## config.mk

```make
export PLATFORM = asap7
export DESIGN_NAME = master_port_serial
export DESIGN_NICKNAME = d
export VERILOG_FILES = /design/src/rtl/bus_pkg.sv /design/src/rtl/counter.sv /design/src/rtl/master_port_serial.sv
export SDC_FILE = /design/constraint.sdc
export NUM_CORES = 1
export LEC_CHECK = 0
export BUFFER_PORTS_ARGS = -buffer_cell BUFx2_ASAP7_75t_R
export CAP_MARGIN = 20
export CORE_ASPECT_RATIO = 2
export CORE_MARGIN = 1
export CORE_UTILIZATION = 61
export CORNER = BC
export DETAILED_ROUTE_END_ITERATION = 10
export PLACE_DENSITY_LB_ADDON = 0.1
export RECOVER_POWER = 100
export SLEW_MARGIN = 10
export SYNTH_ARGS = -nofsm -noshare
export SYNTH_HDL_FRONTEND = slang
export SYNTH_SLANG_ARGS = --single-unit
```

## constraint.sdc

```tcl
# times in ps, capacitances in fF
create_clock -name CLK -period 960 [get_ports CLK]
set_input_delay 288 -clock CLK [delete_from_list [all_inputs] [get_ports CLK]]
set_output_delay 288 -clock CLK [all_outputs]
set_load 5 [all_outputs]
```

## src/rtl/bus_pkg.sv

```systemverilog
// Shared definitions for the serial system bus: master state encoding,
// default widths and the wire bit order used by master, slave and arbiter.
package bus_pkg;

  localparam int ADDR_W_DEF = 15;
  localparam int DATA_W_DEF = 8;

  // Address and data words travel LSB first on B_BUS_OUT / B_BUS_IN.
  localparam bit BUS_LSB_FIRST = 1'b1;

  typedef enum logic [3:0] {
    MS_IDLE     = 4'd0,
    MS_REQ      = 4'd1,
    MS_ADDR     = 4'd2,
    MS_ADDR_ACK = 4'd3,
    MS_WDATA    = 4'd4,
    MS_WR_ACK   = 4'd5,
    MS_RDATA    = 4'd6,
    MS_SPLIT    = 4'd7,
    MS_DONE     = 4'd8
  } mstate_e;

  // Position inside a word of the k-th bit sent or received on the wire.
  function automatic int bus_bit_pos(input int k, input int width);
    return BUS_LSB_FIRST ? k : width - 1 - k;
  endfunction

endpackage

```

## src/rtl/counter.sv

```systemverilog
// Free-running up counter with synchronous reset and synchronous clear.
module counter #(
  parameter int WIDTH = 4
) (
  input  logic             i_clk,
  input  logic             i_rst,
  input  logic             i_clr,
  input  logic             i_en,
  output logic [WIDTH-1:0] o_count
);

  // NOTE: sequential state is updated with <= only, so every flop samples
  // the pre-edge value of every other flop regardless of block ordering.
  always_ff @(posedge i_clk) begin
    if (i_rst || i_clr) begin
      o_count <= '0;
    end else if (i_en) begin
      o_count <= o_count + WIDTH'(1);
    end
  end

endmodule

```

## src/rtl/master_port_serial.sv

```systemverilog
// Serial bus master port: takes one parallel request, arbitrates, shifts
// address/write data out, gathers read data, and handles ACK timeout and split.
module master_port_serial
  import bus_pkg::*;
#(
  parameter int ADDR_W = ADDR_W_DEF,
  parameter int DATA_W = DATA_W_DEF,
  parameter int ACK_TO = 4,
  parameter int CNT_W  = 4
) (
  input  logic              CLK,
  input  logic              RST,
  input  logic              M_REQ,
  input  logic              M_RW,
  input  logic [ADDR_W-1:0] M_ADDR,
  input  logic [DATA_W-1:0] M_WDATA,
  output logic              M_READY,
  output logic              M_DONE,
  output logic              M_ERR,
  output logic [DATA_W-1:0] M_RDATA,
  output logic              B_REQ,
  input  logic              B_GRANT,
  output logic              B_RW,
  output logic              B_VALID,
  output logic              B_BUS_OUT,
  input  logic              B_BUS_IN,
  input  logic              B_ACK,
  input  logic              B_SPLIT,
  input  logic              B_SPL_RESUME
);

  mstate_e           r_state;
  mstate_e           w_state_nxt;
  logic              r_rw;
  logic [ADDR_W-1:0] r_addr;
  logic [DATA_W-1:0] r_wdata;
  logic [DATA_W-1:0] r_rdata_acc;
  logic [DATA_W-1:0] w_rdata_acc_nxt;

  logic              r_m_ready;
  logic              r_m_done;
  logic              r_m_err;
  logic [DATA_W-1:0] r_m_rdata;
  logic              r_b_req;
  logic              r_b_valid;
  logic              r_b_bus_out;

  logic [CNT_W-1:0]  w_bit_cnt;
  logic [CNT_W-1:0]  w_bit_cnt_nxt;
  logic [CNT_W-1:0]  w_to_cnt;
  logic              w_state_chg;
  logic              w_bit_en;
  logic              w_to_en;
  logic              w_abort;
  logic              w_last_addr;
  logic              w_last_data;
  logic              w_to_expired;
  logic              w_split;
  logic              w_addr_bit;
  logic              w_wdata_bit;

  assign w_last_addr  = (w_bit_cnt == CNT_W'(ADDR_W - 1));
  assign w_last_data  = (w_bit_cnt == CNT_W'(DATA_W - 1));
  assign w_to_expired = (w_to_cnt  == CNT_W'(ACK_TO - 1));
  assign w_split      = B_SPLIT && !B_SPL_RESUME;

  // NOTE: every signal assigned in this block gets a default first, so no
  // path through the case statement can leave it unassigned and infer a latch.
  always_comb begin
    w_state_nxt = r_state;
    w_abort     = 1'b0;
    case (r_state)
      MS_IDLE, MS_DONE: begin
        if (M_REQ) w_state_nxt = MS_REQ;
        else       w_state_nxt = MS_IDLE;
      end
      MS_REQ: begin
        if (B_GRANT) w_state_nxt = MS_ADDR;
      end
      MS_ADDR: begin
        if (!B_GRANT)         w_abort     = 1'b1;
        else if (w_last_addr) w_state_nxt = MS_ADDR_ACK;
      end
      MS_ADDR_ACK: begin
        if (!B_GRANT)          w_abort     = 1'b1;
        else if (B_ACK)        w_state_nxt = r_rw ? MS_WDATA : MS_RDATA;
        else if (w_to_expired) w_abort     = 1'b1;
      end
      MS_WDATA: begin
        if (!B_GRANT)         w_abort     = 1'b1;
        else if (w_last_data) w_state_nxt = MS_WR_ACK;
      end
      MS_WR_ACK: begin
        if (!B_GRANT)          w_abort     = 1'b1;
        else if (B_ACK)        w_state_nxt = MS_DONE;
        else if (w_to_expired) w_abort     = 1'b1;
      end
      MS_RDATA: begin
        // The arbiter may pull grant together with the split; split takes precedence.
        if (w_split)          w_state_nxt = MS_SPLIT;
        else if (!B_GRANT)    w_abort     = 1'b1;
        else if (w_last_data) w_state_nxt = MS_DONE;
      end
      MS_SPLIT: begin
        if (!B_SPLIT || B_SPL_RESUME) w_state_nxt = MS_RDATA;
      end
      default: w_state_nxt = MS_IDLE;
    endcase
    if (w_abort) w_state_nxt = MS_IDLE;
  end

  // Both counters restart from zero on every state change.
  assign w_state_chg = (w_state_nxt != r_state);
  assign w_bit_en    = (r_state == MS_ADDR) || (r_state == MS_WDATA) ||
                       (r_state == MS_RDATA);
  assign w_to_en     = (r_state == MS_ADDR_ACK) || (r_state == MS_WR_ACK);

  counter #(.WIDTH(CNT_W)) u_bit_cnt (
    .i_clk   (CLK),
    .i_rst   (RST),
    .i_clr   (w_state_chg),
    .i_en    (w_bit_en),
    .o_count (w_bit_cnt)
  );

  counter #(.WIDTH(CNT_W)) u_to_cnt (
    .i_clk   (CLK),
    .i_rst   (RST),
    .i_clr   (w_state_chg),
    .i_en    (w_to_en),
    .o_count (w_to_cnt)
  );

  // Serial outputs are registered, so they are loaded with the bit for the
  // counter value the next cycle will hold.
  assign w_bit_cnt_nxt = w_state_chg ? '0 :
                         (w_bit_en ? w_bit_cnt + CNT_W'(1) : w_bit_cnt);
  assign w_addr_bit  = 1'(r_addr  >> bus_bit_pos(int'(w_bit_cnt_nxt), ADDR_W));
  assign w_wdata_bit = 1'(r_wdata >> bus_bit_pos(int'(w_bit_cnt_nxt), DATA_W));
  assign w_rdata_acc_nxt = r_rdata_acc |
                           (DATA_W'(B_BUS_IN) << bus_bit_pos(int'(w_bit_cnt), DATA_W));

  always_ff @(posedge CLK) begin
    if (RST) begin
      r_state     <= MS_IDLE;
      r_rw        <= 1'b0;
      r_addr      <= '0;
      r_wdata     <= '0;
      r_rdata_acc <= '0;
      r_m_ready   <= 1'b1;
      r_m_done    <= 1'b0;
      r_m_err     <= 1'b0;
      r_m_rdata   <= '0;
      r_b_req     <= 1'b0;
      r_b_valid   <= 1'b0;
      r_b_bus_out <= 1'b0;
    end else begin
      r_state <= w_state_nxt;
      if (r_m_ready && M_REQ) begin
        r_rw    <= M_RW;
        r_addr  <= M_ADDR;
        r_wdata <= M_WDATA;
      end
      // A split discards the partial byte; RDATA re-entry starts from bit 0.
      if (r_state == MS_RDATA && w_state_nxt == MS_RDATA) r_rdata_acc <= w_rdata_acc_nxt;
      else                                                 r_rdata_acc <= '0;
      if (r_state == MS_RDATA && w_state_nxt == MS_DONE) r_m_rdata <= w_rdata_acc_nxt;

      r_m_ready   <= (w_state_nxt == MS_IDLE) || (w_state_nxt == MS_DONE);
      r_m_done    <= (w_state_nxt == MS_DONE);
      r_m_err     <= w_abort;
      r_b_req     <= (w_state_nxt != MS_IDLE) && (w_state_nxt != MS_DONE);
      r_b_valid   <= (w_state_nxt == MS_ADDR) || (w_state_nxt == MS_WDATA);
      r_b_bus_out <= (w_state_nxt == MS_ADDR)  ? w_addr_bit  :
                     (w_state_nxt == MS_WDATA) ? w_wdata_bit : 1'b0;
    end
  end

  assign M_READY   = r_m_ready;
  assign M_DONE    = r_m_done;
  assign M_ERR     = r_m_err;
  assign M_RDATA   = r_m_rdata;
  assign B_REQ     = r_b_req;
  assign B_RW      = r_rw;
  assign B_VALID   = r_b_valid;
  assign B_BUS_OUT = r_b_bus_out;

endmodule

```

## asap7_excerpts/config.mk

```make
# Some lines of asap7/config.mk
# The design's config.mk overrides what is set with ?=.
export DONT_USE_CELLS          = *x1p*_ASAP7* *xp*_ASAP7*
export DONT_USE_CELLS          += SDF* ICG*
export IO_PLACER_H             ?= M4
export IO_PLACER_V             ?= M5
export MIN_ROUTING_LAYER       ?= M2
export MIN_CLK_ROUTING_LAYER   ?= M4
export MAX_ROUTING_LAYER       ?= M7
```

## asap7_excerpts/tech.lef

```lef
# Some lines of asap7/lef/asap7_tech_1x_201209.lef
LAYER M2
  TYPE ROUTING ;
  DIRECTION HORIZONTAL ;
  WIDTH 0.018 ;
  PITCH 0.045 0.036 ;
END M2
LAYER M3
  TYPE ROUTING ;
  DIRECTION VERTICAL ;
  PITCH 0.036 ;
  WIDTH 0.018 ;
END M3
LAYER M4
  TYPE ROUTING ;
  DIRECTION HORIZONTAL ;
  PITCH 0.048 ;
  WIDTH 0.024 ;
END M4
LAYER M5
  TYPE ROUTING ;
  DIRECTION VERTICAL ;
  PITCH 0.048 ;
  WIDTH 0.024 ;
END M5
LAYER M6
  TYPE ROUTING ;
  DIRECTION HORIZONTAL ;
  PITCH 0.064 ;
  WIDTH 0.032 ;
END M6
LAYER M7
  TYPE ROUTING ;
  DIRECTION VERTICAL ;
  PITCH 0.064 ;
  WIDTH 0.032 ;
  TYPE ROUTING ;
  DIRECTION VERTICAL ;
END M7
# Some lines of asap7/lef/asap7sc7p5t_28_R_1x_220121a.lef
SITE asap7sc7p5t
  CLASS CORE ;
  SIZE 0.054 BY 0.270 ;
END asap7sc7p5t
```

## asap7_excerpts/setRC.tcl

```tcl
# Some lines of asap7/setRC.tcl
# Resistance in kohm and capacitance in fF, per um of wire. Final timing uses extracted values instead.
set_layer_rc -layer M2 -resistance 4.62311E-02 -capacitance 1.84542E-01
set_layer_rc -layer M3 -resistance 3.63251E-02 -capacitance 1.53955E-01
set_layer_rc -layer M4 -resistance 2.03083E-02 -capacitance 1.89434E-01
set_layer_rc -layer M5 -resistance 1.93005E-02 -capacitance 1.71593E-01
set_layer_rc -layer M6 -resistance 1.18619E-02 -capacitance 1.76146E-01
set_layer_rc -layer M7 -resistance 1.25311E-02 -capacitance 1.47030E-01
set_wire_rc -signal -resistance 3.23151E-02 -capacitance 1.73323E-01
set_wire_rc -clock -resistance 5.13971E-02 -capacitance 1.44549E-01
```

## asap7_excerpts/cells.lib

```liberty
/* Excerpt of the cell library that the flow read, with its values unchanged. It holds, for a
   selection of cell families, the type with the most total area after synthesis of the first run.
   It also covers part of the worst setup path after synthesis of the first run. Delay tables are
   given for some arcs of that path, cut to the rows and columns near its slews and loads. Of an
   arc's conditions, only those that set its delay on the path are kept. All files have the units
   and conditions of the first. Other cells, attributes and tables are omitted. */
/* asap7/lib/NLDM/asap7sc7p5t_AO_RVT_FF_nldm_211120.lib.gz */
library (asap7sc7p5t_AO_RVT_FF_nldm_211120) {
  delay_model : table_lookup;
  capacitive_load_unit (1,ff);
  leakage_power_unit : "1pW";
  time_unit : "1ps";
  voltage_unit : "1V";
  nom_temperature : 0;
  nom_voltage : 0.77;
  operating_conditions (PVT_0P77V_0C) {
    process : 1;
    temperature : 0;
    voltage : 0.77;
  }
  lu_table_template (delay_template_7x7_x1) {
    variable_1 : input_net_transition;
    variable_2 : total_output_net_capacitance;
  }
  cell (AO21x1_ASAP7_75t_R) {
    area : 0.08748;
    leakage_power () {
      value : 82.0151;
    }
    pin (Y) {
      direction : output;
      function : "(A1 * A2) + (B)";
    }
    pin (A1) {
      direction : input;
      capacitance : 0.620008;
    }
    pin (A2) {
      direction : input;
      capacitance : 0.634173;
    }
    pin (B) {
      direction : input;
      capacitance : 0.634463;
    }
  }
  cell (AO32x1_ASAP7_75t_R) {
    area : 0.11664;
    pin (Y) {
      direction : output;
      function : "(A1 * A2 * A3) + (B1 * B2)";
      timing () {
        related_pin : "B1";
        timing_sense : positive_unate;
        timing_type : combinational;
        when : "(A1 * A2 * !A3 * B2)";
        cell_rise (delay_template_7x7_x1) {
          index_1 ("10, 20");
          index_2 ("0.72, 1.44");
          values ( \
            "18.3232, 21.0975", \
            "20.9916, 23.7609" \
          );
        }
      }
    }
    pin (A1) {
      direction : input;
      capacitance : 0.555933;
    }
    pin (A2) {
      direction : input;
      capacitance : 0.469737;
    }
    pin (A3) {
      direction : input;
      capacitance : 0.517448;
    }
    pin (B1) {
      direction : input;
      capacitance : 0.485909;
    }
    pin (B2) {
      direction : input;
      capacitance : 0.443089;
    }
  }
  cell (AOI211x1_ASAP7_75t_R) {
    area : 0.17496;
    pin (Y) {
      direction : output;
      function : "(!A1 * !B * !C) + (!A2 * !B * !C)";
      timing () {
        related_pin : "B";
        timing_sense : negative_unate;
        timing_type : combinational;
        when : "(!A1 * A2 * !C)";
        cell_rise (delay_template_7x7_x1) {
          index_1 ("10, 20");
          index_2 ("0.72, 1.44, 2.88");
          values ( \
            "10.4852, 13.2972, 18.8207", \
            "12.3582, 15.5187, 21.1629" \
          );
        }
      }
    }
    pin (A1) {
      direction : input;
      capacitance : 0.91577;
    }
    pin (A2) {
      direction : input;
      capacitance : 0.997;
    }
    pin (B) {
      direction : input;
      capacitance : 0.975073;
    }
    pin (C) {
      direction : input;
      capacitance : 1.05968;
    }
  }
}
/* asap7/lib/NLDM/asap7sc7p5t_INVBUF_RVT_FF_nldm_220122.lib.gz */
library (asap7sc7p5t_INVBUF_RVT_FF_nldm_211120) {
  lu_table_template (delay_template_7x7_x1) {
    variable_1 : input_net_transition;
    variable_2 : total_output_net_capacitance;
  }
  cell (BUFx12f_ASAP7_75t_R) {
    area : 0.26244;
    pin (Y) {
      direction : output;
      function : "A";
      timing () {
        related_pin : "A";
        timing_sense : positive_unate;
        timing_type : combinational;
        cell_rise (delay_template_7x7_x1) {
          index_1 ("10, 20, 40");
          index_2 ("5.76, 11.52");
          values ( \
            "13.2901, 15.1454", \
            "15.7783, 17.655", \
            "19.1883, 21.0962" \
          );
        }
      }
    }
    pin (A) {
      direction : input;
      capacitance : 2.60175;
    }
  }
  cell (INVx1_ASAP7_75t_R) {
    area : 0.04374;
    leakage_power () {
      value : 32.6162;
    }
    pin (Y) {
      direction : output;
      function : "!A";
      timing () {
        related_pin : "A";
        timing_sense : negative_unate;
        timing_type : combinational;
        cell_fall (delay_template_7x7_x1) {
          index_1 ("5, 10, 20");
          index_2 ("0.72, 1.44, 2.88");
          values ( \
            "4.69356, 6.37879, 9.72935", \
            "5.91043, 7.93671, 11.3697", \
            "7.4414, 10.1602, 14.3589" \
          );
        }
      }
    }
    pin (A) {
      direction : input;
      capacitance : 0.683716;
    }
  }
}
/* asap7/lib/NLDM/asap7sc7p5t_OA_RVT_FF_nldm_211120.lib.gz */
library (asap7sc7p5t_OA_RVT_FF_nldm_211120) {
  lu_table_template (delay_template_7x7_x1) {
    variable_1 : input_net_transition;
    variable_2 : total_output_net_capacitance;
  }
  cell (OA211x2_ASAP7_75t_R) {
    area : 0.11664;
    leakage_power () {
      value : 109.87;
    }
    pin (Y) {
      direction : output;
      function : "(A1 * B * C) + (A2 * B * C)";
      timing () {
        related_pin : "A1";
        timing_sense : positive_unate;
        timing_type : combinational;
        cell_rise (delay_template_7x7_x1) {
          index_1 ("10, 20, 40, 80");
          index_2 ("2.88, 5.76, 11.52");
          values ( \
            "23.5675, 28.3545, 36.6793", \
            "26.3686, 31.1376, 39.4683", \
            "30.8976, 35.7234, 44.0786", \
            "36.8678, 41.6748, 50.0743" \
          );
        }
      }
    }
    pin (A1) {
      direction : input;
      capacitance : 0.541166;
    }
    pin (A2) {
      direction : input;
      capacitance : 0.570419;
    }
    pin (B) {
      direction : input;
      capacitance : 0.437017;
    }
    pin (C) {
      direction : input;
      capacitance : 0.447261;
    }
  }
}
/* asap7/lib/NLDM/asap7sc7p5t_SIMPLE_RVT_FF_nldm_211120.lib.gz */
library (asap7sc7p5t_SIMPLE_RVT_FF_nldm_250407) {
  lu_table_template (delay_template_7x7) {
    variable_1 : input_net_transition;
    variable_2 : total_output_net_capacitance;
  }
  cell (AND4x1_ASAP7_75t_R) {
    area : 0.10206;
    pin (Y) {
      direction : output;
      function : "(A * B * C * D)";
      timing () {
        related_pin : "B";
        timing_sense : positive_unate;
        timing_type : combinational;
        cell_rise (delay_template_7x7) {
          index_1 ("5, 10");
          index_2 ("0.72, 1.44");
          values ( \
            "20.3351, 23.2283", \
            "21.2481, 24.134" \
          );
        }
      }
    }
    pin (A) {
      direction : input;
      capacitance : 0.65759;
    }
    pin (B) {
      direction : input;
      capacitance : 0.613859;
    }
    pin (C) {
      direction : input;
      capacitance : 0.612111;
    }
    pin (D) {
      direction : input;
      capacitance : 0.630056;
    }
  }
  cell (NAND2x1_ASAP7_75t_R) {
    area : 0.08748;
    cell_leakage_power : 73.0228;
    leakage_power () {
      value : 73.0228;
    }
    pin (Y) {
      direction : output;
      function : "(!A) + (!B)";
    }
    pin (A) {
      direction : input;
      capacitance : 1.07898;
    }
    pin (B) {
      direction : input;
      capacitance : 1.08055;
    }
  }
  cell (XNOR2x1_ASAP7_75t_R) {
    area : 0.17496;
    pin (Y) {
      direction : output;
      function : "(A * B) + (!A * !B)";
      timing () {
        related_pin : "B";
        timing_sense : positive_unate;
        timing_type : combinational;
        when : "A";
        cell_rise (delay_template_7x7) {
          index_1 ("5, 10");
          index_2 ("0.72, 1.44, 2.88");
          values ( \
            "14.3222, 15.7682, 18.2231", \
            "15.2475, 16.6891, 19.1478" \
          );
        }
      }
    }
    pin (A) {
      direction : input;
      capacitance : 1.68122;
    }
    pin (B) {
      direction : input;
      capacitance : 1.69924;
    }
  }
}
/* asap7/lib/NLDM/asap7sc7p5t_SEQ_RVT_FF_nldm_220123.lib */
library (asap7sc7p5t_SEQ_RVT_FF_nldm_220123) {
  cell (DFFHQNx1_ASAP7_75t_R) {
    area : 0.2916;
    leakage_power () {
      value : 150.698;
    }
    pin (QN) {
      direction : output;
      function : "IQN";
    }
    pin (CLK) {
      direction : input;
      capacitance : 0.52201;
    }
    pin (D) {
      direction : input;
      capacitance : 0.62135;
    }
    ff (IQN,IQNN) {
      clocked_on : "CLK";
      next_state : "!D";
    }
  }
}
```

### After elaboration in Yosys (flattened, before gate mapping)

Cells that the tools add are included.

* output and inout bits: 15
* logic and storage cells: 86
* input port bits: 32
* register bits: 58

* mux-type cells: 27
* add/sub/neg operators: 2
* eq/ne operators: 17
* bitwise operators: 2
* reductions and logical operators: 21
* shift-type cells: 3

Operator list (count)
* 2-to-1 mux 4 bit: 16
* case mux 4 bit (8 select lines): 1
* == test 4 x 3 -> 1 bit (second input constant): 7
* == test 4 x 2 -> 1 bit (second input constant): 4
* right shift 15 x 4 -> 1 bit: 1
* == test 4 bit (second input constant): 3
* adder 4 x 1 -> 4 bit (second input constant): 2
* logical NOT 4 bit: 2
* 2-to-1 mux 1 bit: 8
* bitwise OR 8 bit: 1
* OR reduction 2 bit: 4
* left shift 1 x 4 -> 8 bit: 1
* right shift 8 x 4 -> 1 bit: 1
* logical OR 1 bit: 7
* logical AND 1 bit: 5
* == test 4 x 1 -> 1 bit (second input constant): 1
* inequality test 4 bit: 1
* inequality test 4 bit (second input constant): 1
* nonzero test 4 bit: 1
* case mux 1 bit (3 select lines): 1
* logical NOT 1 bit: 2
* 2-to-1 mux 2 bit: 1
* NOT 1 bit: 1

### Logic depth before layout (Yosys ltp)

Gate-level depths: netlist of the first run.

* word-level depth: 11
* depth in mapped cells: 14
* gate-level depth less buffers: 10

### By module

From an unflattened synthesis of the first run, not the netlist that was laid out.

* cell total of the unflattened synthesis: 351
* area total of the unflattened synthesis: 45.154 um^2

Modules (own cells, without submodules)
* master_port_serial: times used 1, cells an instance 307, area an instance 38.768 um^2, seq. area each 14.288 um^2
* counter: times used 2, cells an instance 22, area an instance 3.193 um^2, seq. area each 1.166 um^2

### Worst setup path after synthesis of the first run

Ideal clock, no wire load.

* path type: input -> register
* from: input port B_SPL_RESUME
* to: register r_b_bus_out (netlist: B_BUS_OUT)
* library setup time: 15.0 ps
* buffers on the path: 3
* required time: 945.0 ps
* stages on the path: 13
* data arrival time: 504.0 ps
* path slack: 440.9 ps
* cell sequence: INVx1 AOI21x1 OA211x2 AO32x1 BUFx6f XNOR2x1 AND4x1 BUFx6f BUFx12f AND4x1 AOI211x1 AOI211x1 OA22x2

* cells in the longest elaborated chain, start to end: 10
* elaborated cells on any way between the ends: 17
* classes of those cells: eq/ne: 3; shift: 2; mux: 9; reduce/logical: 3

RTL lines
* start, declared: RTL line master_port_serial.sv:29 `input logic B_SPL_RESUME`
* logical NOT 1 bit: RTL line master_port_serial.sv:65 `assign w_split = B_SPLIT && !B_SPL_RESUME;`
* logical AND 1 bit: RTL line master_port_serial.sv:65
* 2-to-1 mux 4 bit or 2-to-1 mux 1 bit (tied branches): RTL line master_port_serial.sv:100 `if (w_split) w_state_nxt = MS_SPLIT;`
* case mux 4 bit (8 select lines) or case mux 1 bit (3 select lines) (tied branches): RTL line master_port_serial.sv:72 `case (r_state)`
* 2-to-1 mux 4 bit *: RTL line master_port_serial.sv:109 `if (w_abort) w_state_nxt = MS_IDLE;`
* inequality test 4 bit: RTL line master_port_serial.sv:113 `assign w_state_chg = (w_state_nxt != r_state);`
* 2-to-1 mux 4 bit: RTL line master_port_serial.sv:136 `assign w_bit_cnt_nxt = w_state_chg ? '0 :`
* right shift 8 x 4 -> 1 bit: RTL line master_port_serial.sv:139 `assign w_wdata_bit = 1'(r_wdata >> bus_bit_pos(int'(w_bit_cnt_nxt), DATA_W));`
* 2-to-1 mux 1 bit: RTL line master_port_serial.sv:175 `(w_state_nxt == MS_WDATA) ? w_wdata_bit : 1'b0;`
* 2-to-1 mux 1 bit *: RTL line master_port_serial.sv:174 `r_b_bus_out <= (w_state_nxt == MS_ADDR) ? w_addr_bit :`
* end signal, assigned: RTL line master_port_serial.sv:174
* end, declared: RTL line master_port_serial.sv:46 `logic r_b_bus_out;`

Every way passes the cells marked *; elsewhere a longest branch is shown, timed or not.
A chain may end at the register's enable or synchronous reset.

### Final worst setup path of the first run

Same ends and word-level chain as after synthesis.

### The excerpt's cells in the synthesized netlist of the first run

Instances and area
* DFFHQNx1: count 57, area 16.621 um^2
* OA211x2: count 38, area 4.432 um^2
* NAND2x1: count 39, area 3.412 um^2
* AO21x1: count 23, area 2.012 um^2
* INVx1: count 41, area 1.793 um^2
* AND4x1: count 10, area 1.021 um^2
* AOI211x1: count 4, area 0.700 um^2
* AO32x1: count 3, area 0.350 um^2
* XNOR2x1: count 2, area 0.350 um^2
* BUFx12f: count 1, area 0.262 um^2
* other types (21): count 119, area 12.087 um^2
* total: count 337, area 43.040 um^2

### Slew, load and delay along the worst setup path after synthesis of the first run

Ideal clock, no wire load.

* path type: input -> register
* arrival at the input port: 288.0 ps

Arc by arc
* INVx1: arc A->Y, transitions rise->fall, slew at the input 0.0 ps, fanout 2, load 1.84 fF, cell delay 5.7 ps, output arrival 293.7 ps
* AOI21x1: arc A1->Y, transitions fall->rise, slew at the input 9.6 ps, fanout 5, load 2.93 fF, cell delay 14.0 ps, output arrival 307.7 ps
* OA211x2: arc A1->Y, transitions rise->rise, slew at the input 26.1 ps, fanout 4, load 3.15 fF, cell delay 28.2 ps, output arrival 335.9 ps
* AO32x1: arc B1->Y, transitions rise->rise, slew at the input 15.5 ps, fanout 1, load 1.33 fF, cell delay 22.2 ps, output arrival 358.0 ps
* BUFx6f: arc A->Y, transitions rise->rise, slew at the input 13.5 ps, fanout 5, load 6.09 fF, cell delay 15.5 ps, output arrival 373.6 ps
* XNOR2x1: arc B->Y, transitions rise->rise, slew at the input 9.6 ps, fanout 1, load 0.61 fF, cell delay 15.0 ps, output arrival 388.5 ps
* AND4x1: arc C->Y, transitions rise->rise, slew at the input 11.8 ps, fanout 1, load 1.33 fF, cell delay 24.7 ps, output arrival 413.2 ps
* BUFx6f: arc A->Y, transitions rise->rise, slew at the input 14.1 ps, fanout 7, load 7.22 fF, cell delay 16.2 ps, output arrival 429.5 ps
* BUFx12f: arc A->Y, transitions rise->rise, slew at the input 10.7 ps, fanout 10, load 6.53 fF, cell delay 13.7 ps, output arrival 443.2 ps
* AND4x1: arc B->Y, transitions rise->rise, slew at the input 7.5 ps, fanout 1, load 0.96 fF, cell delay 21.8 ps, output arrival 464.9 ps
* AOI211x1: arc B->Y, transitions rise->fall, slew at the input 12.0 ps, fanout 1, load 0.98 fF, cell delay 9.2 ps, output arrival 474.1 ps
* AOI211x1: arc B->Y, transitions fall->rise, slew at the input 19.6 ps, fanout 1, load 0.60 fF, cell delay 11.8 ps, output arrival 485.9 ps
* OA22x2: arc A1->Y, transitions rise->rise, slew at the input 14.8 ps, fanout 1, load 0.62 fF, cell delay 18.1 ps, output arrival 504.0 ps

* data arrival time: 504.0 ps
* required time: 945.0 ps
* path slack: 440.9 ps

==> results of run 1 <==
per-stage QoR:
| stage | utilization | area (um2) | setup WS, ps | instances |
|---|---|---|---|---|
| 2_1_floorplan | - | 43.0 | 441 | 337 |
| 3_3_place_gp | 0.686 | 46.8 | 375 | 447 |
| 3_5_place_dp | 0.686 | 46.8 | 370 | 447 |
| 4_1_cts | 0.709 | 48.4 | 422 | 463 |
| 5_1_grt | 0.709 | 48.4 | 414 | 463 |
| 6_report | 0.709 | 48.4 | 419 | 463 |
kinds of logic (layout without fill, tap and decap cells):
group                     Yosys count  count (layout)  synth area share
and+or+nand+nor                   111             111             0.235
AOI/OAI and AO/OA                  94              94             0.244
buffers and inverters              63             103            0.0894
DFF                                57              57             0.386
xor gates and xnor gates           12              12            0.0457
worst paths after layout:
path	startpoint	to	slack (ps)	cells after the start
worst min-delay path	r_rdata_acc[6]$_SDFF_PP0_	r_rdata_acc[6]$_SDFF_PP0_	45	2
worst max-delay path	B_SPL_RESUME	B_BUS_OUT$_SDFF_PP0_	419	11
worst max register to register	r_state[0]$_SDFF_PP0_	B_BUS_OUT$_SDFF_PP0_	570	10
worst min register to register	r_rdata_acc[6]$_SDFF_PP0_	r_rdata_acc[6]$_SDFF_PP0_	45	2
state kept, by name (all words and copies together), names as in the netlist:
register / flops
B_BUS_OUT: 1
M_ERR: 1
B_RW: 1
r_rdata_acc: 8
M_READY: 1
M_RDATA: 8
B_VALID: 1
u_bit_cnt.o_count: 4
u_to_cnt.o_count: 4
r_wdata: 8
r_state: 4
B_REQ: 1
r_addr: 15
layer usage:
metal	track usage	wire, um
M7	0	0
M4	0.0303	54
M3	0.209	449
M5	0.0545	48
M6	0	0
M2	0.166	250
critical path: stages:
cell and delay, ps:
BUFx2 10, INVx1 8, AOI21x1 16, OA211x2 30, AO32x1 38, XNOR2x1 20, AND4x1 79, AND4x1 35
OR4x1 13, OA211x2 19, OA22x2 16
Yosys cell counts (all sizes together) (8+ instances only):
library cell and n:
OA211 38, AO21 24, NAND2 39, AND3 20, OR3 8, NOR2 16, DFFHQN 57, OA21 15
BUF 22, XNOR2 10, AND4 10, INV 41, AND2 8
where the power goes:
group | internal, uW | switching (uW) | leakage [uW]
clock network | 35.6 | 32.6 | 0.00119
logic | 19.1 | 23.1 | 0.0196
registers | 97.0 | 3.95 | 0.00927
layout make-up:
cell class / instances / area share
Sequential cell: 57 / 0.343
Inverter: 41 / 0.0370
Multi-Input combinational cell: 217 / 0.466
Clock inverter: 2 / 0.00301
Tap cell: 86 / 0.0518
Timing Repair Buffer: 46 / 0.0692
Clock buffer: 14 / 0.0298
placed cells by master, fill, tap and decap left out, drive strengths merged, types with 2 or more instances in the layout:
master	synthesis	final
OR4	4	4
XNOR2	10	10
BUF	22	60
AND5	4	4
AOI211	4	4
INV	41	43
AND3	20	20
OAI21	2	2
OR3	8	8
DFFHQN	57	57
OA211	38	38
AO221	2	2
AOI21	4	4
AO32	3	3
NAND2	39	39
XOR2	2	2
AND4	10	10
AO21	24	24
AND2	8	8
NOR2	16	16
OA21	15	15
==> metrics, run 1 <==
Pre-antenna DRT Iters=4; CTS resizes=0; Fill cells=407; area of the multi-input gates=22.6 um2; drt drc=0; Overflow after GRT=0; clock skew=2.55 ps; synthesized net count=369; vias in the first global route=3,028; vias per cell=6.62; total power per unit cell area=4360 nW/um2; Crit Path Max Fanout=25; CTS Buf Count=9; Final ANT Viol Nets=0; Die H=13.9 um; unique cell type count in the Yosys netlist=31; setup TNS=0 ps; Clock Tree Root=BUFx4; Syn Area/Cell=0.128 um2; crit path kind=in2reg; CP Data Arrival Time=577 ps; clock tree buffer depth=2; Initial Utilization=0.630; WL per Instance=1.73 um; Synth Instances=337; first-pass GRT wire length=1300 um; Skew-Pair Late Insertion Delay=45 ps; all-layer global routing usage=0.0952; Die W=7.94 um; total power=211 uW; top cell type's share of synthesized area=0.386; routability cong.=0.517; Yosys reg bits=57; Post-CTS Setup Bufs=0; Hold Fails Final Rpt=0; endpoints failing setup=0; status=finished clean; crit path time final=541 ps; count of final max-slew check failures=0; vias after detailed routing=3,063; Seq/Total Area, Yosys=0.386; Reg area=16.6 um2; CTS tree=built; Main synth FF type=DFFHQNx1; share of layout cells above drive strength 1=0.361; Routed WL=802 um; die footprint=110 um2; H-tree levels=3; period utilization=0.563; f_max=1850 MHz; RSZ-0062 raised after global routing=false; DR iter-0 viols=45; crit start category=input pin; Req. time, crit path=997 ps; Max VDD drop=2.72 mV; row count=43; clk sinks=57; Final #Nets=404; Post-synth ARST share=0; pin count of the biggest net entering global routing=46; hold_buf cts=0; Buffers on Ports=46; Synth area leader=DFFHQNx1; worst-margin pin slew=218 ps; mapped cell area=43.0 um2; YS warnings=1; Synth-to-Final Area Change=12.5%; hpwl dp=601 um; synth top area cells=DFFHQNx1 (39%), OA211x2 (10%), NAND2x1 (7.9%), AO21x1 (4.7%), INVx1 (4.2%); Diodes inserted=0; final hold slack=45.4 ps; critical path capture point type=flop; maxcap violations=0; Static Leak=0.0300 uW; core area=68.3 um2; Worst-path clk slew=14 ps; Hold WC Path Type=reg2reg; I/O pin count=47; Slew Limit Headroom=0.319
No activity file was read; power rests on OpenSTA's default activity.
==> inputs of run 2 (changes only) <==
CORE_UTILIZATION = 52   (was 61)
clock period = 465 ps   (was 960 ps; I/O delays follow)
==> run 2 against run 1 <==
Effect of this change: core utilization is 8.9 points lower; combinational power grew 110%; global-route usage is 1.0 points lower; clock skew fell by 0.11 ps.
==> metrics, run 2 (synthesis results as in run 1) <==
worst-margin pin slew=129 ps (was 218 ps); Logic pwr share=0.165 (was 0.200); RSZ-0062 raised after global routing=false (unchanged); vias in the first global route=2,942 (was 3,028); Buffers on Ports=46 (unchanged); Req. time, crit path=507 ps (was 997 ps); Pre-antenna DRT Iters=4 (unchanged); Fill cells=472 (was 407); crit path kind=in2reg (unchanged); row count=47 (was 43); clk sinks=57 (unchanged); crit path time final=375 ps; f_max=2660 MHz; Post-CTS Setup Bufs=0 (unchanged); all-layer global routing usage=0.0851 (was 0.0952); WL per Instance=1.74 um (was 1.73 um); crit-path cells=BUFx2 > INVx1 > AND5x1 > OR4x1 > AO21x1 > NAND3x1 > AND4x1 > BUFx2 > NAND2x1 > OA211x2 > OA211x2 > OA22x2 (was BUFx2 > INVx1 > AOI21x1 > OA211x2 > AO32x1 > XNOR2x1 > AND4x1 > AND4x1 > OR4x1 > OA211x2 > OA22x2); clock skew=2.44 ps (was 2.55 ps); CTS resizes=0 (unchanged); drt drc=0 (unchanged); largest reg by FF count=r_addr (unchanged); Diodes inserted=0 (unchanged); Overflow after GRT=0 (unchanged); status=finished clean (unchanged); Die W=8.43 um (was 7.94 um); Routed WL=823 um (was 802 um); reg-to-reg slack, setup=96 ps (was 570 ps); max FFs per register=15 (unchanged); vias per cell=6.38 (was 6.62); Initial Utilization=0.532 (was 0.630); total power per unit cell area=10,600 nW/um2 (was 4360 nW/um2); Synth-to-Final Area Change=16.4% (was 12.5%); Final ANT Viol Nets=0 (unchanged); min setup slack post-route=89.7 ps (was 419 ps); commonest non-fill, non-tap cell in the layout=DFFHQNx1 (unchanged); Die H=14.9 um (was 13.9 um); Max stage delay on crit path=37 ps (was 79 ps); total power=531 uW (was 211 uW); pin count of the biggest net entering global routing=39 (was 46); final hold slack=45.0 ps (was 45.4 ps); Hold Crit Start=r_rdata_acc[6]$_SDFF_PP0_ (unchanged); slowest cell on the critical path=BUFx2 (was AND4x1); count of final max-slew check failures=0 (unchanged); endpoints failing setup=0 (unchanged); worst slack at placement=55.1 ps (was 370 ps); Switching Share=0.241 (was 0.282); Critical Path Start=B_GRANT (was B_SPL_RESUME); clock share of power=0.443 (was 0.323); Clock Tree Root=BUFx4 (unchanged); Sequential Power Share=0.392 (was 0.477); first-pass GRT wire length=1330 um (was 1300 um); CP Data Arrival Time=418 ps (was 577 ps); Placed Cells=458 (was 447); Worst-path clk slew=15 ps (was 14 ps); sw power=128 uW (was 59.7 uW); hold_buf cts=0 (unchanged); routability cong.=0.519 (was 0.517); share of layout cells above drive strength 1=0.366 (was 0.361); vias after detailed routing=3,022 (was 3,063); DR iter-0 viols=65 (was 45); CTS Buf Count=9 (unchanged); H-tree levels=3 (unchanged); Hold Fails Final Rpt=0 (unchanged); hpwl dp=626 um (was 601 um); setup TNS=0 ps (unchanged); Crit Path Max Fanout=25 (unchanged); Final #Nets=407 (was 404); maxcap violations=0 (unchanged); period utilization=0.807; I/O pin count=47 (unchanged); clock tree buffer depth=2 (unchanged); crit start category=input pin (unchanged); Reg-to-Reg Start=r_state[0]$_SDFF_PP0_ (unchanged); cell-internal power=403 uW (was 152 uW); core area=80.9 um2 (was 68.3 um2); critical path capture point type=flop (unchanged); Slew Limit Headroom=0.598 (was 0.319); die footprint=125 um2 (was 110 um2); Skew-Pair Late Insertion Delay=45 ps (about the same); Hold WC Path Type=reg2reg (unchanged); Max VDD drop=2.70 mV (was 2.72 mV); Finished Layout Cells=474 (was 463); CTS tree=built (unchanged); Static Leak=0.0315 uW (was 0.0300 uW); commonest cells after routing, fill and taps aside=DFFHQNx1 (57), BUFx2 (50), INVx1 (41), NAND2x1 (39), OA211x2 (38) (unchanged)
[run 2: cell count changes in the layout (fill, tap and decap cells not counted)]
cell    previous run  this run
BUFx24             0         2
INVx3              2         0
BUFx12             1         4
[run 2: path summary, 6_finish.rpt]
check | to | depth (start not counted)
worst max-delay path | B_BUS_OUT$_SDFF_PP0_ | 12
worst min-delay path | r_rdata_acc[6]$_SDFF_PP0_ | 2
worst max register to register | B_BUS_OUT$_SDFF_PP0_ | 11
worst min register to register | r_rdata_acc[6]$_SDFF_PP0_ | 2
[run 2: metrics by stage]
step | utilization | area [um2]
global route | 0.620 | 50.1
CTS | 0.620 | 50.1
floorplan | - | 43.0
detailed placement | 0.585 | 47.3
global placement | 0.585 | 47.3
finish | 0.620 | 50.1
[run 2: layer usage]
layer  global-route usage  up-vias  wire length, um
M7                      0        -                0
M6                      0        0                0
M5                 0.0483        0               51
M4                 0.0307       47               52
M3                  0.182      129              457
M2                  0.152     1606              262
M1                      -     1240                -
[run 2: area by class of cell]
class,instances,area [um2],area share
Multi-Input combinational cell,217,22.6,0.451
Sequential cell,57,16.6,0.332
Timing Repair Buffer,49,3.57,0.0713
Clock buffer,16,2.80,0.0559
Tap cell,94,2.74,0.0547
Inverter,41,1.79,0.0358
[run 2: power groups by stage]
| stage | Combinational (uW) | Sequential (uW) | Clock [uW] |
|---|---|---|---|
| floorplan | 85.5 | 212 | 0 |
| detailed placement | 87.4 | 215 | 0 |
| global placement | 87.1 | 214 | 0 |
| finish | 87.5 | 208 | 235 |
| global route | 91.5 | 209 | 243 |
| CTS | 87.8 | 208 | 237 |
[run 2: critical path, delay by kind of cell]
kind / cells / cell delay (ps)
compound gates: 4 / 102
buf+inv: 3 / 63
simple gates: 5 / 103
==> inputs of run 3 (changes only) <==
ABC_AREA = 1   (was unset)
CORE_UTILIZATION = 59   (was 52)
clock period = 385 ps   (was 465 ps; I/O delays follow)
==> run 3 against run 2 <==
Effect of this change: clock skew about the same; global-route usage up 0.40 points; via count up 11%; synthesized cell count up 29%; sequential power up 20%; wire length up 2.6%; core utilization up 7.1 points; hold slack better by 6.6 ps.
==> metrics, run 3 <==
pin count of the biggest net entering global routing=49 (was 39); H-tree levels=3 (unchanged); Hold Fails Final Rpt=0 (unchanged); Die H=15.1 um (was 14.9 um); CP Data Arrival Time=386 ps (was 418 ps); hpwl dp=666 um (was 626 um); Critical Path Start=r_state[1]$_SDFF_PP0_ (was B_GRANT); Reg-to-Reg Start=r_state[1]$_SDFF_PP0_ (was r_state[0]$_SDFF_PP0_); simple-gate share of the synthesized area=0.355 (was 0.235); clk sinks=57 (unchanged); Clock Tree Root=BUFx4 (unchanged); synthesized net count=468 (was 369); drt drc=0 (unchanged); RSZ-0062 raised after global routing=false (unchanged); crit path time final=349 ps; routability cong.=0.519 (about the same); Worst-path clk slew=15 ps (about the same); endpoints failing setup=0 (unchanged); I/O pin count=47 (unchanged); Slew Limit Headroom=0.501 (was 0.598); DRT M2 WL=334 um (was 262 um); setup TNS=0 ps (unchanged); maxcap violations=0 (unchanged); Pre-antenna DRT Iters=3 (was 4); clock tree buffer depth=2 (unchanged); Initial Utilization=0.599 (was 0.532); Post-CTS Setup Bufs=0 (unchanged); area share of fa/ha/maj cells after synthesis=0 (unchanged); Synth Instances=436 (was 337); mapped cell area=50.3 um2 (was 43.0 um2); crit path kind=reg2reg (was in2reg); Hold WC Path Type=reg2reg (unchanged); count of final max-slew check failures=0 (unchanged); max FFs per register=15 (unchanged); Req. time, crit path=422 ps (was 507 ps); Synth area leader=DFFHQNx1 (unchanged); unique cell type count in the Yosys netlist=28 (was 31); Finished Layout Cells=592 (was 474); largest family of logic cells by synthesized area=simple AND/OR/NAND/NOR gates (was compound AO/OA/AOI/OAI gates); largest reg by FF count=r_addr (unchanged); CTS Buf Count=9 (unchanged); YS warnings=1 (unchanged); Post-synth top cells=INVx1 (85), NOR2x1 (63), NAND2x1 (58), DFFHQNx1 (57) (was DFFHQNx1 (57), INVx1 (41), NAND2x1 (39), OA211x2 (38), AO21x1 (23)); Static Leak=0.0366 uW (was 0.0315 uW); Post-synth ARST share=0 (unchanged); Diodes inserted=0 (unchanged); CTS resizes=0 (unchanged); row count=48 (was 47); hold_buf cts=0 (unchanged); clock skew=2.47 ps (was 2.44 ps); commonest non-fill, non-tap cell in the layout=INVx1 (was DFFHQNx1); commonest cells after routing, fill and taps aside=INVx1 (86), NOR2x1 (64), NAND2x1 (58), DFFHQNx1 (57), BUFx2 (54) (was DFFHQNx1 (57), BUFx2 (50), INVx1 (41), NAND2x1 (39), OA211x2 (38)); core area=84.0 um2 (was 80.9 um2); top cell type's share of synthesized area=0.330 (was 0.386); synth top area cells=DFFHQNx1 (33%), NOR2x1 (11%), NAND2x1 (10%), INVx1 (7.4%), OA211x2 (6.0%) (was DFFHQNx1 (39%), OA211x2 (10%), NAND2x1 (7.9%), AO21x1 (4.7%), INVx1 (4.2%)); DR iter-0 viols=37 (was 65); Hold Crit Start=M_RDATA[5]$_SDFFE_PP0P_ (was r_rdata_acc[6]$_SDFF_PP0_); die footprint=128 um2 (was 125 um2); Syn Area/Cell=0.115 um2 (was 0.128 um2); Buffers on Ports=46 (unchanged); Routed WL=844 um (was 823 um); Placed Cells=576 (was 458); Skew-Pair Late Insertion Delay=45 ps (about the same); Die W=8.53 um (was 8.43 um); compound-cell area share of the yosys netlist=0.188 (was 0.244); Crit Path Max Fanout=13 (was 25); Yosys reg bits=57 (unchanged); M3 WL=418 um (was 457 um); vias per cell=5.66 (was 6.38); Max VDD drop=2.21 mV (was 2.70 mV); vias in the first global route=3,358 (was 2,942); Final #Nets=523 (was 407); CTS tree=built (unchanged); first-pass GRT wire length=1440 um (was 1330 um); Main synth FF type=DFFHQNx1 (unchanged); worst slack at placement=2.36 ps (was 55.1 ps); min setup slack post-route=36.1 ps (was 89.7 ps); final hold slack=51.5 ps (was 45.0 ps); Max Used Layer=M5 (unchanged); Synth-to-Final Area Change=15.4% (was 16.4%); XOR/XNOR share of the synthesized area=0.0223 (was 0.0457); slowest cell on the critical path=DFFHQNx1 (was BUFx2); status=finished clean (unchanged); Final ANT Viol Nets=0 (unchanged); period utilization=0.906; crit-path cells=INVx1 > NAND2x2 > NOR2x1 > NAND2x1 > AOI21x1 > NOR2x2 > OAI21x1 > NAND2x1 > AOI21x1 > NAND3x2 > OA21x2 > OAI21x1 > NAND2x1 > NAND3x1 > AOI21x1 (was BUFx2 > INVx1 > AND5x1 > OR4x1 > AO21x1 > NAND3x1 > AND4x1 > BUFx2 > NAND2x1 > OA211x2 > OA211x2 > OA22x2); share of layout cells above drive strength 1=0.290 (was 0.366); most common cell in the netlist=INVx1 (was DFFHQNx1); Max stage delay on crit path=60 ps (was 37 ps); WP buf/inv=1 (was 3); Overflow after GRT=0 (unchanged); total power per unit cell area=9990 nW/um2 (was 10,600 nW/um2); all-layer global routing usage=0.0890 (was 0.0851); vias after detailed routing=3,350 (was 3,022); WL per Instance=1.43 um (was 1.74 um); Seq/Total Area, Yosys=0.330 (was 0.386); crit start category=flop (was input pin); worst-margin pin slew=160 ps (was 129 ps); Top delay family on crit path=simple AND/OR/NAND/NOR gates (unchanged); f_max=2870 MHz; critical path capture point type=flop (unchanged); WL M4=58 um (was 52 um)
run 3: cell count changes in the layout (fill, tap and decap cells not counted), sizes merged, moves of 7 or more:
cell   before  now
AND4       10    1
AO21       24   14
INV        41   93
NAND2      39   65
NAND3       1    9
NOR2       16   68
OA21       15    8
OA211      38   26
OAI21       2   26
OR3         8    0
XNOR2      10    1
run 3: final cells by class:
cell class,instances,area (um2)
Clock buffer,13,1.62
Clock inverter,3,0.248
Fill cell,497,26.0
Inverter,90,4.07
Multi-Input combinational cell,275,28.4
Sequential cell,57,16.6
Tap cell,96,2.80
Timing Repair Buffer,58,4.32
run 3: worst paths after layout:
check | endpoint | slack [ps] | cells after the start
worst min-delay path | M_RDATA[5]$_SDFFE_PP0P_ | 52 | 2
worst max register to register | B_BUS_OUT$_SDFF_PP0_ | 36 | 15
worst min register to register | M_RDATA[5]$_SDFFE_PP0P_ | 52 | 2
worst max-delay path | B_BUS_OUT$_SDFF_PP0_ | 36 | 15
run 3: logic make-up (layout without fill, tap and decap cells):
kind of cell | after synthesis | after routing
AND/OR/NAND/NOR | 183 | 183
buffers and inverters | 104 | 164
AO/OA/AOI/OAI | 85 | 85
flip-flops | 57 | 57
XOR/XNOR | 7 | 7
run 3: worst register-to-register path, stage by stage (launching register included):
cell      delay (ps)
DFFHQNx1          60
INVx1             36
NAND2x2           26
NOR2x1            19
NAND2x1           18
AOI21x1           15
NOR2x2            13
OAI21x1           12
NAND2x1           11
AOI21x1           26
NAND3x2           39
OA21x2            29
OAI21x1            9
NAND2x1           13
NAND3x1            9
AOI21x1            8
run 3: power breakdown:
group          leakage [uW]  switching, uW  internal [uW]  total (uW)
combinational        0.0259           81.8           53.6         135
sequential          0.00928           7.79            241         249
clock               0.00149           87.4            107         195
total                0.0366            177            402         579
run 3: metal layers:
| layer | GRT usage | vias to the layer above |
|---|---|---|
| M7 | 0 | - |
| M6 | 0 | 0 |
| M5 | 0.0376 | 0 |
| M4 | 0.0266 | 40 |
| M3 | 0.173 | 111 |
| M2 | 0.199 | 1725 |
| M1 | - | 1474 |
run 3: metrics by stage:
step                power (uW)  cell area (um2)  utilization
floorplan                  371             50.3            -
global placement           394             56.3        0.671
detailed placement         395             56.3        0.671
CTS                        585             58.2        0.693
global route               596             58.0        0.691
finish                     579             58.0        0.691
